File: config.mk
export PLATFORM = asap7
export DESIGN_NAME = muldiv_unit
export DESIGN_NICKNAME = d
export VERILOG_FILES = /design/src/rtl/core_pkg.sv /design/src/rtl/muldiv_fixup.sv /design/src/rtl/muldiv_unit.sv
export SDC_FILE = /design/constraint.sdc
export NUM_CORES = 1
export LEC_CHECK = 0
export BUFFER_PORTS_ARGS = -buffer_cell BUFx2_ASAP7_75t_R
export CAP_MARGIN = 30
export CORE_ASPECT_RATIO = 1.4
export CORE_MARGIN = 1
export CORE_UTILIZATION = 30
export CORNER = BC
export CTS_CLUSTER_SIZE = 30
export DETAILED_ROUTE_END_ITERATION = 10
export PLACE_DENSITY = 0.58
export SLEW_MARGIN = 0
export SYNTH_ARGS = -nofsm -noshare
export SYNTH_HDL_FRONTEND = slang
export SYNTH_SLANG_ARGS = --single-unit
File: constraint.sdc
# times in ps, capacitances in fF
create_clock -name clk -period 720 [get_ports clk]
set_input_delay 36 -clock clk [delete_from_list [all_inputs] [get_ports clk]]
set_output_delay 36 -clock clk [all_outputs]
set_load 2 [all_outputs]
File: src/rtl/core_pkg.sv
// Shared core types: data width, ALU/MulDiv opcodes and the MulDiv FSM state encoding.
package core_pkg;

  localparam int unsigned XLEN = 32;

  typedef logic [XLEN-1:0] data_t;
  typedef logic            bool_t;

  typedef enum logic [3:0] {
    AluAdd, AluSub, AluAnd, AluOr, AluXor, AluSll, AluSrl, AluSra, AluSlt, AluSltu
  } alu_op_e;

  typedef enum logic [2:0] {
    MdMul    = 3'd0,
    MdMulh   = 3'd1,
    MdMulhsu = 3'd2,
    MdMulhu  = 3'd3,
    MdDiv    = 3'd4,
    MdDivu   = 3'd5,
    MdRem    = 3'd6,
    MdRemu   = 3'd7
  } muldiv_op_e;

  typedef logic [1:0] muldiv_state_t;
  localparam muldiv_state_t IDLE = 2'd0;
  localparam muldiv_state_t CALC = 2'd1;
  localparam muldiv_state_t DONE = 2'd2;

  function automatic logic op_signed_a(input logic [2:0] op);
    return op inside {MdMul, MdMulh, MdMulhsu, MdDiv, MdRem};
  endfunction

  function automatic logic op_signed_b(input logic [2:0] op);
    return op inside {MdMul, MdMulh, MdDiv, MdRem};
  endfunction

endpackage

File: src/rtl/muldiv_fixup.sv
// Combinational sign handling for muldiv_unit: operand magnitudes and a negate flag on the
// way in, sign correction and result selection on the way out.
module muldiv_fixup #(
  parameter int unsigned XLEN = 32
) (
  input  logic [2:0]        op,
  input  logic [XLEN-1:0]   a,
  input  logic [XLEN-1:0]   b,
  output logic [XLEN-1:0]   mag_a,
  output logic [XLEN-1:0]   mag_b,
  output logic              neg,
  input  logic [2:0]        res_op,
  input  logic              res_neg,
  input  logic [2*XLEN-1:0] res_raw,
  output logic [XLEN-1:0]   res
);
  import core_pkg::*;

  logic              sa;
  logic              sb;
  logic [2*XLEN-1:0] prod;
  logic [XLEN-1:0]   div_val;

  always_comb begin
    sa    = op_signed_a(op) & a[XLEN-1];
    sb    = op_signed_b(op) & b[XLEN-1];
    mag_a = sa ? -a : a;
    mag_b = sb ? -b : b;
    // Remainder takes the dividend's sign; everything else the xor of both signs.
    neg   = (op inside {MdRem, MdRemu}) ? sa : (sa ^ sb);
  end

  always_comb begin
    prod    = res_neg ? -res_raw : res_raw;
    div_val = res_op[1] ? res_raw[2*XLEN-1:XLEN] : res_raw[XLEN-1:0];
    if (res_op[2]) begin
      res = res_neg ? -div_val : div_val;
    end else if (res_op == MdMul) begin
      res = prod[XLEN-1:0];
    end else begin
      res = prod[2*XLEN-1:XLEN];
    end
  end

endmodule

File: src/rtl/muldiv_unit.sv
// Multi-cycle RV32M unit: shift-add multiply and restoring divide, one op at a time.
// Optional MULDIV_FAST_MUL_EN: single-cycle multiplies via one 33x33 signed multiplier.
module muldiv_unit #(
  parameter int unsigned XLEN   = 32,
  parameter int unsigned ITER_W = 5
) (
  input  logic            clk,
  input  logic            rst_n,
  input  logic            flush,
  input  logic            req_valid,
  output logic            req_ready,
  input  logic [2:0]      req_op,
  input  logic [XLEN-1:0] req_a,
  input  logic [XLEN-1:0] req_b,
  output logic            resp_valid,
  input  logic            resp_ready,
  output logic [XLEN-1:0] resp_data,
  output logic            busy
);
  import core_pkg::*;

  muldiv_state_t     state_q, state_d;
  logic [ITER_W-1:0] counter_q, counter_d;
  logic [2:0]        op_q, op_d;
  logic              neg_q, neg_d;
  logic [XLEN-1:0]   mcand_q, mcand_d;
  logic [2*XLEN-1:0] acc_q, acc_d;
  logic [XLEN-1:0]   resp_data_q, resp_data_d;

  logic [XLEN-1:0]   mag_a, mag_b;
  logic              neg;
  logic [2:0]        fix_op;
  logic              fix_neg;
  logic [2*XLEN-1:0] fix_raw;
  logic [XLEN-1:0]   fix_res;

  logic [XLEN:0]     mul_sum;
  logic [XLEN:0]     rem_s;
  logic [XLEN:0]     rem_diff;
  logic [2*XLEN-1:0] acc_next;
  logic              special;
  logic              ovf;
  logic [XLEN-1:0]   spec_res;

  // One iteration of either algorithm; acc holds {hi, lo} = {partial/remainder, mplier/quotient}.
  always_comb begin
    mul_sum  = {1'b0, acc_q[2*XLEN-1:XLEN]} + (acc_q[0] ? {1'b0, mcand_q} : '0);
    rem_s    = {acc_q[2*XLEN-1:XLEN], acc_q[XLEN-1]};
    rem_diff = rem_s - {1'b0, mcand_q};
    if (!op_q[2]) begin
      acc_next = {mul_sum, acc_q[XLEN-1:1]};
    end else if (rem_s >= {1'b0, mcand_q}) begin
      acc_next = {rem_diff[XLEN-1:0], acc_q[XLEN-2:0], 1'b1};
    end else begin
      acc_next = {rem_s[XLEN-1:0], acc_q[XLEN-2:0], 1'b0};
    end
  end

  always_comb begin
    ovf      = (req_op inside {MdDiv, MdRem}) && (req_a == {1'b1, {(XLEN-1){1'b0}}}) && (&req_b);
    special  = req_op[2] && ((req_b == '0) || ovf);
    if (req_b == '0) spec_res = req_op[1] ? req_a : '1;
    else             spec_res = req_op[1] ? '0 : req_a;
  end

`ifdef MULDIV_FAST_MUL_EN
  logic signed [XLEN:0]     fast_a, fast_b;
  logic signed [2*XLEN+1:0] fast_prod;

  always_comb begin
    fast_a    = {op_signed_a(req_op) & req_a[XLEN-1], req_a};
    fast_b    = {op_signed_b(req_op) & req_b[XLEN-1], req_b};
    fast_prod = fast_a * fast_b;
    fix_op    = (state_q == IDLE) ? req_op : op_q;
    fix_neg   = (state_q == IDLE) ? 1'b0 : neg_q;
    fix_raw   = (state_q == IDLE) ? fast_prod[2*XLEN-1:0] : acc_next;
  end
`else
  always_comb begin
    fix_op  = op_q;
    fix_neg = neg_q;
    fix_raw = acc_next;
  end
`endif

  muldiv_fixup #(
    .XLEN (XLEN)
  ) u_fixup (
    .op      (req_op),
    .a       (req_a),
    .b       (req_b),
    .mag_a   (mag_a),
    .mag_b   (mag_b),
    .neg     (neg),
    .res_op  (fix_op),
    .res_neg (fix_neg),
    .res_raw (fix_raw),
    .res     (fix_res)
  );

  always_comb begin
    state_d     = state_q;
    counter_d   = counter_q;
    op_d        = op_q;
    neg_d       = neg_q;
    mcand_d     = mcand_q;
    acc_d       = acc_q;
    resp_data_d = resp_data_q;
    if (flush) begin
      state_d   = IDLE;
      counter_d = '0;
    end else begin
      unique case (state_q)
        IDLE: begin
          if (req_valid) begin
            op_d      = req_op;
            neg_d     = neg;
            mcand_d   = mag_b;
            acc_d     = {{XLEN{1'b0}}, mag_a};
            counter_d = '0;
            if (special) begin
              resp_data_d = spec_res;
              state_d     = DONE;
`ifdef MULDIV_FAST_MUL_EN
            end else if (!req_op[2]) begin
              resp_data_d = fix_res;
              state_d     = DONE;
`endif
            end else begin
              state_d = CALC;
            end
          end
        end
        CALC: begin
          acc_d = acc_next;
          if (counter_q == ITER_W'(XLEN-1)) begin
            resp_data_d = fix_res;
            counter_d   = '0;
            state_d     = DONE;
          end else begin
            counter_d = counter_q + 1'b1;
          end
        end
        DONE: begin
          if (resp_ready) state_d = IDLE;
        end
        default: state_d = IDLE;
      endcase
    end
  end

  always_ff @(posedge clk or negedge rst_n) begin
    if (!rst_n) begin
      state_q     <= IDLE;
      counter_q   <= '0;
      op_q        <= '0;
      neg_q       <= 1'b0;
      mcand_q     <= '0;
      acc_q       <= '0;
      resp_data_q <= '0;
    end else begin
      state_q     <= state_d;
      counter_q   <= counter_d;
      op_q        <= op_d;
      neg_q       <= neg_d;
      mcand_q     <= mcand_d;
      acc_q       <= acc_d;
      resp_data_q <= resp_data_d;
    end
  end

  assign req_ready  = (state_q == IDLE);
  assign resp_valid = (state_q == DONE);
  assign busy       = (state_q != IDLE);
  assign resp_data  = resp_data_q;

endmodule

* Word-level counts from Yosys, hierarchy flattened *
Cells that the tools add are included.

operators by class
  add/sub/neg operators = 7
  equality and inequality tests = 15
  multiplexer cells = 30
  bitwise gates (word level) = 4
  reduce and logical (&&, ||, !) cells = 21
  magnitude comparators = 1

operator list
  operator                count
  $mux W32                13
  $mux W64                4
  $pmux W64 S2            1
  $neg A32 Y32            3
  $neg A64 Y64            1
  $pmux W32 S2            1
  $add A32 B32 Y33        1
  $ge A33 B32 Y1          1
  $eq A32 B32 Y1 const B  1
  $logic_not A32 Y1       1
  $reduce_and A32 Y1      1
  $sub A32 B32 Y32        1
  $mux W5                 3
  $mux W2                 5
  $pmux W5 S2             1
  $eq A3 B3 Y1 const B    3
  $reduce_and A3 Y1       3
  $reduce_bool A2 Y1      4
  $logic_not A3 Y1        2
  $ne A3 B3 Y1 const B    2
  $pmux W2 S3             1
  $add A5 B1 Y5 const B   1
  $eq A5 B5 Y1 const B    1
  $reduce_and A5 Y1       1
  other kinds (18)        22

storage, ports and cells
  flip-flop bits (word level) = 139
  input bits = 72
  logic and storage cells = 85
  output and inout bits = 35

* Longest topological paths before layout *
Gate-level depths: netlist of the first run.

  depth after elaboration = 10
  gate-level depth with buffers = 22

* Hierarchy *
Synthesis of the first run repeated with hierarchy kept, for this count alone.

unflattened totals
  cells, all modules = 2522
  area total of the unflattened synthesis = 297.184 um^2

modules (own cells, without submodules)
  module        seq. area each (um^2)  instances  area each (um^2)  cells each
  muldiv_unit   52.692                 1          215.653           1766
  muldiv_fixup  0.000                  1          81.531            756

* Worst setup path after synthesis of the first run *
OpenSTA, ideal clock, no wires.

  path type = reg-to-reg
  from = register acc_q[0]
  to = register resp_data_q[25], in the netlist resp_data[25]
  stages on the path, launching flop included = 22
  required time = 714.3 ps
  data arrival time = 553.4 ps
  setup time = 5.7 ps
  clock period less this slack = 559.1 ps
  path slack = 160.9 ps
  cells stage by stage = DFFASRHQNx1 -> BUFx3 -> BUFx2 -> BUFx2 -> BUFx2 -> BUFx2 -> OR2x2 -> FAx1 -> OA21x2 -> OA221x2 -> OR3x1 -> AO21x1 -> AOI21x1 -> XOR2x2 -> AO21x1 -> OA22x2 -> AND4x1 -> AND4x2 -> AO21x1 -> XNOR2x2 -> OR3x1 -> AO32x1

on the way
  word-level cells in the longest chain between the ends = 9
  elaborated cells between the ends (all ways) = 13

RTL lines
  element                                   RTL line                                source
  start: declaration                        muldiv_unit.sv:27                       logic [2*XLEN-1:0] acc_q, acc_d;
  start signal: assignment                  muldiv_unit.sv:159                      acc_q <= '0;
  start signal: assignment                  muldiv_unit.sv:167                      acc_q <= acc_d;
  $mux W32                                  muldiv_unit.sv:47                       mul_sum = {1'b0, acc_q[2*XLEN-1:XLEN]} + (acc_q[0] ? {1'b0, mcand_q} : '0);
  $add A32 B32 Y33                          muldiv_unit.sv:47
  $mux W64 *                                muldiv_unit.sv:50                       if (!op_q[2]) begin
  $neg A64 Y64 or $mux W32 (tied branches)  muldiv_fixup.sv:34, muldiv_fixup.sv:35
  $mux W64 or $neg A32 Y32 (tied branches)  muldiv_fixup.sv:34, muldiv_fixup.sv:37
  $mux W32, on equally long branches        muldiv_fixup.sv:38, muldiv_fixup.sv:37
  $mux W32 *                                muldiv_fixup.sv:36                      if (res_op[2]) begin
  $mux W32 *                                muldiv_unit.sv:136                      if (counter_q == ITER_W'(XLEN-1)) begin
  $pmux W32 S2 *                            muldiv_unit.sv:113                      unique case (state_q)
  end signal: assignment                    muldiv_unit.sv:168                      resp_data_q <= resp_data_d;
  end: declaration                          muldiv_unit.sv:28                       logic [XLEN-1:0] resp_data_q, resp_data_d;

Mark *: on every way between the ends. The rest lies on a longest branch, timed or not. The select of a mux whose other input is x is not followed.
A chain may end at the register's enable or synchronous reset.

* Worst setup path after layout of the first run *
  from = register acc_q[44]
  to = register resp_data_q[25], in the netlist resp_data[25]

on the way
  word-level cells in the longest chain between the ends = 9
  elaborated cells between the ends (all ways) = 14

RTL lines
  element                                             RTL line                                source
  $sub A32 B32 Y32 or $ge A33 B32 Y1 (tied branches)  muldiv_unit.sv:49, muldiv_unit.sv:52
  $mux W64                                            muldiv_unit.sv:52                       end else if (rem_s >= {1'b0, mcand_q}) begin
  $mux W64 *                                          muldiv_unit.sv:50
  $neg A64 Y64 or $mux W32 (tied branches)            muldiv_fixup.sv:34, muldiv_fixup.sv:35
  $mux W64 or $neg A32 Y32 (tied branches)            muldiv_fixup.sv:34, muldiv_fixup.sv:37
  $mux W32, on equally long branches                  muldiv_fixup.sv:38, muldiv_fixup.sv:37
  $mux W32 *                                          muldiv_fixup.sv:36
  $mux W32 *                                          muldiv_unit.sv:136
  $pmux W32 S2 *                                      muldiv_unit.sv:113

Marks and branches as above.

==> run metrics, run 1 <==
Post-layout nets 2855; H-tree Lvls 4; Synth Register Bits 139; first-pass detailed-route iteration total 4; Simple-Gate Fraction of Synth Area 28.8%; diodes inserted 0; maximum net fanout on the critical path 29; Core ar. 1070 um2; RSZ-0062 raised after global routing false; WL per Instance 3.29 um; Final HPWL DP 8100 um; Worst slew margin 9.83%; Tcrit/Tclk final 84.9%; Compound-Gate Fraction of Synth Area 33.2%; via count 27400; synthesized area per cell 0.121 um2; Leak 217 nW; main combinational cell family by area after synthesis compound AO/OA/AOI/OAI gates; synth unique cells 56; critical path arrival 667 ps; clock-pin slew on the worst setup and hold paths 11 ps; share of cells above drive strength 1 41.8%; Die W 29.7 um; actual slew at the worst max-slew pin 289 ps; Synth top cells by count AO21x1, AND2x2, XNOR2x2; Power Density 10900 nW/um2; Pins Over Slew Limit 0; Top FF cell, synth DFFASRHQNx1; Total Neg Setup Slack 0 ps; largest area contributor in the netlist DFFASRHQNx1; worst-skew pair later-pin latency 66 ps; Hold WC Path Type input pin to asynchronous set/reset pin; fin crit period 611 ps; CTS tree done; post-synthesis xor/xnor area fraction 12.2%; Remaining DRCs 0; clock buffer depth 2; GP Congestion 0.621; post-synthesis sequential area ratio 16.4%; Detail Route Antenna Nets 0; Chip Height 40.8 um; area of the die 1210 um2; DR vias/cell 8.69; largest net degree at the start of global routing 103; most frequent cell after synthesis AO21x1; post-synthesis adder-cell area fraction 2.41%; CP endpoint kind flop; GR Overflow Total 0; post-cts sizing count 0; I/O Buffers 106; Layout Skew 7.28 ps; DP Cell Count 3091; Sink Count 139; number of global-route vias before repair 23000; critical setup path kind flop to flop; Root Driver BUFx8; # setup viols final 0; status completed; Max-Cap Viols 0; Max IR drop VDD 3.25 mV; Cell Area, Synth 322 um2; # IOs 107; Final Hold Violating Endpoints 0; Syn. warnings 1; GR Util All Layers 9.98%; TritonCTS buffer count 17; Max Fclk 1640 MHz; WP data required 776 ps; number of filler cells placed in the layout 5287; Yosys top cell area share 16.4%; Iter 0 DRT Violations 590; leading post-synthesis cells by cell area DFFASRHQNx1, XNOR2x2, AO21x1, AND2x2, OA21x2; Syn-to-layout area delta 6.23%; crit path launch type flop; first-pass GRT wire length 14700 um; Async SR Flop Fraction 100%; Post-Route WL 10400 um; Initial Util 30.2%; num rows 143; final std cells w/o fill 3152; Syn Inst Count 2666
==> repair_timing <==
| action | CTS | global route |
|---|---|---|
| hold endpoints to repair | 43 | 0 |
| setup buffers | 0 | 0 |
| hold buffers | 29 | 0 |
==> placed cells by master (no fill, tap or decap), drive strengths merged, types with 7 or more instances in the layout <==
cell type  instances
AO32              35
TIEHI            139
NOR3              18
AND5              25
AO221             27
OAI21             60
AND2             204
AO21             240
OAI22             41
NAND3             23
BUF              181
NAND2            120
AO31              30
DFFASRHQN        139
AND4              78
MAJ               56
OA31              24
AO22              24
OR4               36
OR2              116
AOI21             99
OR3              101
AOI22             11
AND3             151
OR5               13
AO211              8
AOI211            21
AOI221             7
OA21             143
OA22               9
OA211            107
INV              160
NOR2              95
XOR2              63
XNOR2            182
==> power breakdown <==
group	total [mW]	internal [mW]	leakage, nW	switching [mW]
Combinational	2.72	1.32	194	1.40
Clock	0.404	0.245	6.68	0.159
Sequential	0.603	0.393	16.1	0.210
==> final cells by class <==
| cell class | instances | area [um2] | share of cell area, % |
|---|---|---|---|
| multi-input combinational | 2174 | 247 | 72.1 |
| clock inverter | 11 | 1.21 | 0.354 |
| sequential | 139 | 52.7 | 15.4 |
| tie | 139 | 6.08 | 1.78 |
| timing repair buffer | 160 | 12.6 | 3.67 |
| clock buffer | 21 | 5.92 | 1.73 |
| inverter | 150 | 6.66 | 1.95 |
| tap | 358 | 10.4 | 3.05 |
==> kinds of logic (layout without fill, tap and decap cells) <==
family,count (synthesis),in the layout
and+or+nand+nor,980,980
AOI/OAI and AO/OA,891,891
buffers and inverters,352,342
xor gates and xnor gates,245,245
DFF,139,139
adders and majority gates,58,58
other,1,139
==> metal layers <==
layer | vias up | global-route usage [%] | wire length, um
M4 | 99 | 1.47 | 807
M1 | 9750 | - | -
M6 | 2 | 0 | 2
M5 | 4 | 1.59 | 162
M7 | - | 0.0685 | 8
M3 | 1716 | 22.3 | 5530
M2 | 15800 | 22.5 | 3860
==> per-stage QoR <==
stage | setup WS, ps | utilization [%] | cell area, um2 | power [mW] | hold slack, ps
final | 109 | 32.1 | 342 | 3.73 | 5.03
after global routing | 97.9 | 32.1 | 342 | 3.83 | 2.55
after CTS | 124 | 32.1 | 342 | 3.69 | 0.127
after detailed placement | 130 | 31.2 | 333 | 3.28 | 38.5
after global placement | 137 | 31.2 | 333 | 3.28 | 38.5
after floorplan | 161 | - | 328 | 2.95 | 19.1
==> worst paths after layout <==
kind	start	to	slack (ps)	cells past startpoint
worst max register to register	acc_q[44]	resp_data[25]	109	15
worst min register to register	resp_data[7]	resp_data[7]	39	1
max in group asynchronous	rst_n	acc_q[8]	643	4
min in group clk	req_b[16]	mcand_q[16]	7	3
worst max-delay path	acc_q[44]	resp_data[25]	109	15
worst min-delay path	rst_n	acc_q[56]	5	4
==> state kept, by name (all words and copies together), names as in the netlist <==
| name | flops |
|---|---|
| fix_neg | 1 |
| acc_q | 64 |
| mcand_q | 32 |
| fix_op | 3 |
| counter_q | 5 |
| state_q | 2 |
| resp_data | 32 |
==> worst max-delay path, cell delays in order, from the launching register on <==
cell	delay, ps
DFFASRHQNx1	80
XNOR2x2	42
AND4x1	33
AND4x1	34
AND5x2	27
AOI211x1	16
OA21x2	47
NAND2x2	57
AOI221x1	38
NOR3x1	38
AND5x2	39
AND4x2	36
AO21x1	22
XNOR2x2	27
OR3x1	20
AO32x1	22
(Power assumes the default switching activity.)
==> run 2: changes to the inputs <==
--- a/config.mk
+++ b/config.mk
@@ -5,6 +5,7 @@
 export SDC_FILE = /design/constraint.sdc
 export NUM_CORES = 1
 export LEC_CHECK = 0
+export ABC_AREA = 1
 export BUFFER_PORTS_ARGS = -buffer_cell BUFx2_ASAP7_75t_R
 export CAP_MARGIN = 30
 export CORE_ASPECT_RATIO = 1.4
==> constraint.sdc (replaced) <==
# times in ps, capacitances in fF
create_clock -name clk -period 570 [get_ports clk]
set_input_delay 28.5 -clock clk [delete_from_list [all_inputs] [get_ports clk]]
set_output_delay 28.5 -clock clk [all_outputs]
set_load 2 [all_outputs]
==> run 2 against run 1 <==
Net effect: global-route usage is essentially flat; core utilization up 0.66 points; setup slack lost 44 ps; clock-buffer cell count fell by 2; clock skew rose by 3.9 ps; sequential cell count did not move; design area is 4.9% higher; register-to-register slack worse by 44 ps; synthesized cell count up 13%; sequential share of layout area shrank 0.72 points; critical path depth up 6; largest cell class unchanged.
==> run metrics, run 2 <==
status completed; CP endpoint kind flop; clock buffer depth 2 (unchanged); Syn. warnings 1 (unchanged); Iter 0 DRT Violations 379 (-36%); TritonCTS buffer count 17 (unchanged); CP endpoint resp_data[20]; most frequent cell after synthesis NOR2x1; GR Overflow Total 0 (unchanged); I/O Buffers 106 (unchanged); num rows 145 (+1.4%); gr busiest metal M3; M3 Track Usage GR 23.6% (+1.3 points); Worst slew margin 31.5% (+22 points); largest area contributor in the netlist DFFASRHQNx1; post-cts sizing count 0 (unchanged); # IOs 107 (unchanged); RSZ-0062 raised after global routing false; GP Congestion 0.621 (about the same); Top FF cell, synth DFFASRHQNx1; critical setup path kind flop to flop; fin crit period 505 ps (-106 ps); cts hold-fix bufs 57 (+97%); post-synthesis sequential area ratio 15.9% (-0.42 points); Max Fclk 1980 MHz (+21%); WP data required 616 ps (-160 ps); area of the die 1240 um2 (+2.5%); worst-skew pair later-pin latency 69 ps (+3 ps); first-pass GRT wire length 14900 um (+0.93%); Total Neg Setup Slack 0 ps (unchanged); first-pass detailed-route iteration total 4 (unchanged); Chip Height 41.3 um (+1.2%); Hold WC Path Type input pin to flop; Remaining DRCs 0 (unchanged); WL per Instance 2.91 um (-12%); Reg2Reg Capture Point resp_data[20]; Initial Util 30.1% (-0.051 points); diodes inserted 0 (unchanged); largest reg by FF count acc_q; largest net degree at the start of global routing 62 (-40%); RR Startpoint acc_q[33]; synth unique cells 49 (-13%); via count 26900 (-1.7%); GR Util All Layers 10.0% (+0.037 points); Pins Over Slew Limit 0 (unchanged); flop-to-flop setup slack 65 ps (-44 ps); Synth Register Bits 139 (unchanged); H-tree Lvls 4 (unchanged); commonest non-fill, non-tap cell in the layout NOR2x1; leading post-synthesis cells by cell area DFFASRHQNx1, NOR2x1, OAI21x1, NAND2x1, AOI21x1; Detail Route Antenna Nets 0 (unchanged); R2R depth 21 (+6); number of global-route vias before repair 23600 (+2.6%); Root Driver BUFx8; crit path from acc_q[33]; M2 Use GR 20.4% (-2.1 points); Syn Inst Count 3003 (+13%); share of cells above drive strength 1 23.4% (-18 points); Final HPWL DP 8620 um (+6.4%); Synth top cells by count NOR2x1, INVx1, NAND2x1; CTS tree done; Cell Area, Synth 331 um2 (+2.6%); Post-Route WL 10500 um (+0.98%); Tcrit/Tclk final 88.7% (+3.8 points); GRT M4 Usage 1.54% (+0.068 points); actual slew at the worst max-slew pin 219 ps (-69.4 ps); synthesized area per cell 0.110 um2 (-8.9%); DR vias/cell 7.49 (-14%); critical path arrival 551 ps (-116 ps); Async SR Flop Fraction 100% (unchanged); Layout Skew 11.2 ps (+3.88 ps); Post-layout nets 3295 (+15%); Core ar. 1100 um2 (+2.8%); Max-Cap Viols 0 (unchanged); Setup Buffers After CTS 0 (unchanged); Sink Count 139 (unchanged); Syn-to-layout area delta 8.59%; most frequent cells in the layout NOR2x1, INVx1, NAND2x1; Yosys top cell area share 15.9% (-0.42 points); Final Hold Violating Endpoints 0 (unchanged); clock-pin slew on the worst setup and hold paths 11 ps (about the same); Die W 30.1 um (+1.2%); # setup viols final 0 (unchanged); maximum net fanout on the critical path 10 (-66%); number of flip-flops in the largest register 64 (unchanged); crit path launch type flop
==> run 2: layer usage <==
metal / routed length (um) / share of wire [%]
M6: 0 / 0
M2: 3550 / 34
M3: 5910 / 56
M4: 712 / 6.8
M5: 306 / 2.9
M7: 0 / 0
==> run 2: metrics by stage <==
step / cells / setup slack (ps) / hold WS, ps / util (%) / cell area [um2]
3_5_place_dp: 3506 / 75.8 / 35.4 / 31.6 / 347
3_3_place_gp: 3504 / 78.3 / 39.3 / 31.6 / 346
5_1_grt: 3597 / 46.7 / 0.752 / 32.7 / 359
2_1_floorplan: 3141 / 148 / 11.6 / - / 337
4_1_cts: 3595 / 68.0 / 0.0407 / 32.7 / 359
6_report: 3597 / 64.6 / 2.97 / 32.7 / 359
==> run 2: area by class of cell <==
type	instances	area, um2
tap	363	10.6
sequential	139	52.7
inverter	416	18.6
timing repair buffer	195	15.8
clock buffer	19	5.61
tie	139	6.08
multi-input combinational	2313	248
clock inverter	13	2.08
fill	5559	738
==> run 2: kinds of logic (layout without fill, tap and decap cells) <==
family	Yosys count	count (layout)	share of synthesized area, %
other cells	1	139	0.0132
fa+ha+maj	20	20	0.838
compound gates	939	939	30.9
buf+inv	550	643	9.20
xor+xnor	208	208	10.1
simple gates	1146	1146	33.0
flops	139	139	15.9
==> run 2: worst max-delay path, stage by stage, from the launching register on <==
cell	delay [ps]
DFFASRHQNx1	75
INVx1	30
NAND2x1	22
OAI21x1	19
AOI21x1	16
OAI21x1	16
NAND2x1	13
AOI21x1	16
NOR2x2	29
BUFx3	28
OAI21x1	10
OAI21x1	20
AOI21x1	22
NAND2x2	27
NOR2x2	19
AO21x2	28
NAND3x2	19
NOR2x1	14
AND2x2	18
NOR2x1	9
OAI21x1	11
NAND2x2	9
==> run 2: worst min-delay path by stage <==
stage / start / to / slack, ps / cells past startpoint
2_1_floorplan: rst_n / acc_q[0] / 12 / 0
3_3_place_gp: acc_q[9] / acc_q[9] / 39 / 1
3_5_place_dp: rst_n / mcand_q[3] / 35 / 1
4_1_cts: req_a[1] / acc_q[1] / 0.04 / 5
5_1_grt: req_a[4] / acc_q[4] / 0.8 / 4
6_report: req_a[15] / acc_q[15] / 3 / 4
Power of run 2 is left out: the tool's default activity adds up to more than one toggle a clock period on the data nets, which glitch-free logic cannot reach.
==> run 3: changes to the inputs <==
--- a/config.mk
+++ b/config.mk
@@ -8,13 +8,15 @@
 export ABC_AREA = 1
 export BUFFER_PORTS_ARGS = -buffer_cell BUFx2_ASAP7_75t_R
 export CAP_MARGIN = 30
+export CELL_PAD_IN_SITES_DETAIL_PLACEMENT = 0
+export CELL_PAD_IN_SITES_GLOBAL_PLACEMENT = 1
 export CORE_ASPECT_RATIO = 1.4
 export CORE_MARGIN = 1
 export CORE_UTILIZATION = 30
 export CORNER = BC
 export CTS_CLUSTER_SIZE = 30
 export DETAILED_ROUTE_END_ITERATION = 10
-export PLACE_DENSITY = 0.58
+export PLACE_DENSITY = 0.67
 export SLEW_MARGIN = 0
 export SYNTH_ARGS = -nofsm -noshare
 export SYNTH_HDL_FRONTEND = slang
==> run 3 against run 2 <==
Net effect: setup slack worse by 6.6 ps; non-clock buffer count is 21 higher; clock skew is 3.4 ps lower; critical path depth is 1 higher; via count is 0.45% higher; critical endpoint unchanged.
==> run metrics, run 3 (same netlist as run 2, synthesis figures left out) <==
RSZ-0062 raised after global routing false; family with the most delay on the worst path simple AND/OR/NAND/NOR gates; # IOs 107 (unchanged); cells along the critical path XNOR2x2 -> NAND2x1 -> NOR2x1 -> NAND2x2 -> NOR2x1 -> NAND2x1 -> OAI21x1 -> NOR2x1 -> NAND2x2 -> BUFx6f -> OAI21x1 -> OAI21x1 -> AOI21x1 -> NOR2x1 -> NAND2x1 -> NAND2x2 -> NAND3x2 -> NOR2x1 -> AND2x2 -> NOR2x1 -> OAI21x1 -> NAND2x2; diodes inserted 0 (unchanged); commonest non-fill, non-tap cell in the layout NOR2x1; DR vias/cell 7.48 (-0.11%); clock-pin slew on the worst setup and hold paths 12 ps (about the same); number of filler cells placed in the layout 5722 (+2.9%); WP buf/inv 1 (-1); # setup viols final 0 (unchanged); M3 WL 5840 um (-1.1%); Remaining DRCs 0 (unchanged); num rows 145 (unchanged); Tcrit/Tclk final 89.8% (+1.2 points); Max stage delay on crit path 64 ps (-11 ps); share of cells above drive strength 1 23.9% (+0.47 points); Final HPWL DP 8760 um (+1.7%); largest reg by FF count acc_q; Crit. path cell count 22 (+4.8%); fin util 32.8% (+0.049 points); WP data required 617 ps (+2 ps); CP endpoint kind flop; worst-skew pair later-pin latency 67 ps (-2 ps); Max Fclk 1950 MHz (-1.3%); status completed; hold path depth 3 (-1); crit path launch type flop; Core ar. 1100 um2 (unchanged); Detail Route Antenna Nets 0 (unchanged); Total Neg Setup Slack 0 ps (unchanged); I/O Buffers 106 (unchanged); number of flip-flops in the largest register 64 (unchanged); Layout Skew 7.72 ps (-3.44 ps); TritonCTS buffer count 17 (unchanged); critical path arrival 559 ps (+8 ps); Worst slew margin 31.8% (+0.31 points); GR Util All Layers 10.3% (+0.23 points); R2R depth 22 (+4.8%); WL per Instance 2.95 um (+1.4%); Hold WC Path Type input pin to flop; Most Frequent Cell on Critical Path NOR2x1; Max-Cap Viols 0 (unchanged); placed cell area 347 um2 (+0.18%); critical setup path kind flop to flop; Setup Buffers After CTS 0 (unchanged); H-tree Lvls 4 (unchanged); first-pass detailed-route iteration total 5 (+1); number of global-route vias before repair 23900 (+1.1%); WL M2 3830 um (+8.0%); Root Driver BUFx8; first-pass GRT wire length 15100 um (+1.7%); Chip Height 41.3 um (unchanged); Sink Count 139 (unchanged); Post-Route WL 10700 um (+1.9%); CP max stage cell DFFASRHQNx1; Post-layout nets 3316 (+0.64%); largest net degree at the start of global routing 56 (-9.7%); final instance area 360 um2 (+0.15%); fin crit period 512 ps (+6.58 ps); Final Hold Violating Endpoints 0 (unchanged); actual slew at the worst max-slew pin 218 ps (-1.00 ps); via count 27100 (+0.45%); Syn-to-layout area delta 8.75%; maximum net fanout on the critical path 24 (+14); CTS tree done; Die W 30.1 um (unchanged); most frequent cells in the layout NOR2x1, INVx1, NAND2x1; GP Congestion 0.612 (-1.5%); Initial Util 30.1% (unchanged); clock buffer depth 2 (unchanged); area of the die 1240 um2 (unchanged); DR WL M4 657 um (-7.7%); Iter 0 DRT Violations 426 (+12%); Pins Over Slew Limit 0 (unchanged); GR Overflow Total 0 (unchanged)
==> run 3: changes by cell type in the layout (fill, tap and decap cells not counted) <==
cell / change
INVx4: +1
CKINVDCx5p33: -4
BUFx3: +10
BUFx12f: -1
INVx5: -2
BUFx8: +4
BUFx2: +13
BUFx16f: -1
==> run 3: metrics by stage <==
stage	cells	setup slack [ps]	hold slack (ps)
finish	3617	58.1	6.24
global route	3617	44.1	3.74
CTS	3617	63.5	0.201
detailed placement	3515	70.8	39.2
global placement	3514	72.1	39.2
floorplan	3141	148	11.6
==> run 3: layer usage <==
metal / part of all wire, % / vias to the layer above / GRT usage (%)
M6: 0.056 / 4 / 0
M3: 55 / 1315 / 23.5
M4: 6.2 / 156 / 1.71
M1: - / 10100 / -
M5: 3.1 / 8 / 2.47
M2: 36 / 15500 / 21.5
M7: 0.13 / - / 0.0930
==> run 3: area by class of cell <==
class                           instances  area [um2]  share of cell area (%)
Multi-Input combinational cell       2313         248                    68.8
Sequential cell                       139        52.7                    14.7
Inverter                              416        18.6                    5.17
Timing Repair Buffer                  216        17.1                    4.75
Tap cell                              363        10.6                    2.94
Clock buffer                           23        6.31                    1.76
Tie cell                              139        6.08                    1.69
Clock inverter                          8       0.685                   0.191
==> run 3: tightest hold or removal path, delay by kind of cell <==
| kind | cells | cell delay (ps) |
|---|---|---|
| XOR/XNOR | 1 | 22 |
| AO/OA/AOI/OAI | 1 | 16 |
| buffers and inverters | 1 | 14 |
==> run 3: what timing repair did <==
action / 4_1_cts / 5_1_grt
endpoints found under the hold margin: 86 / 0
hold buffers: 71 / 0
gates resized for setup: 0 / 0
==> run 3: worst paths after layout <==
| kind | slack [ps] | to | from |
|---|---|---|---|
| hold reg to reg | 40 | acc_q[20] | acc_q[20] |
| hold / removal | 6 | mcand_q[5] | req_b[5] |
| max in group asynchronous | 503 | mcand_q[8] | rst_n |
| setup reg to reg | 58 | resp_data[20] | mcand_q[0] |
| setup / recovery | 58 | resp_data[20] | mcand_q[0] |
| min in group asynchronous | 11 | acc_q[26] | rst_n |
Power of run 3 is left out for the same reason.
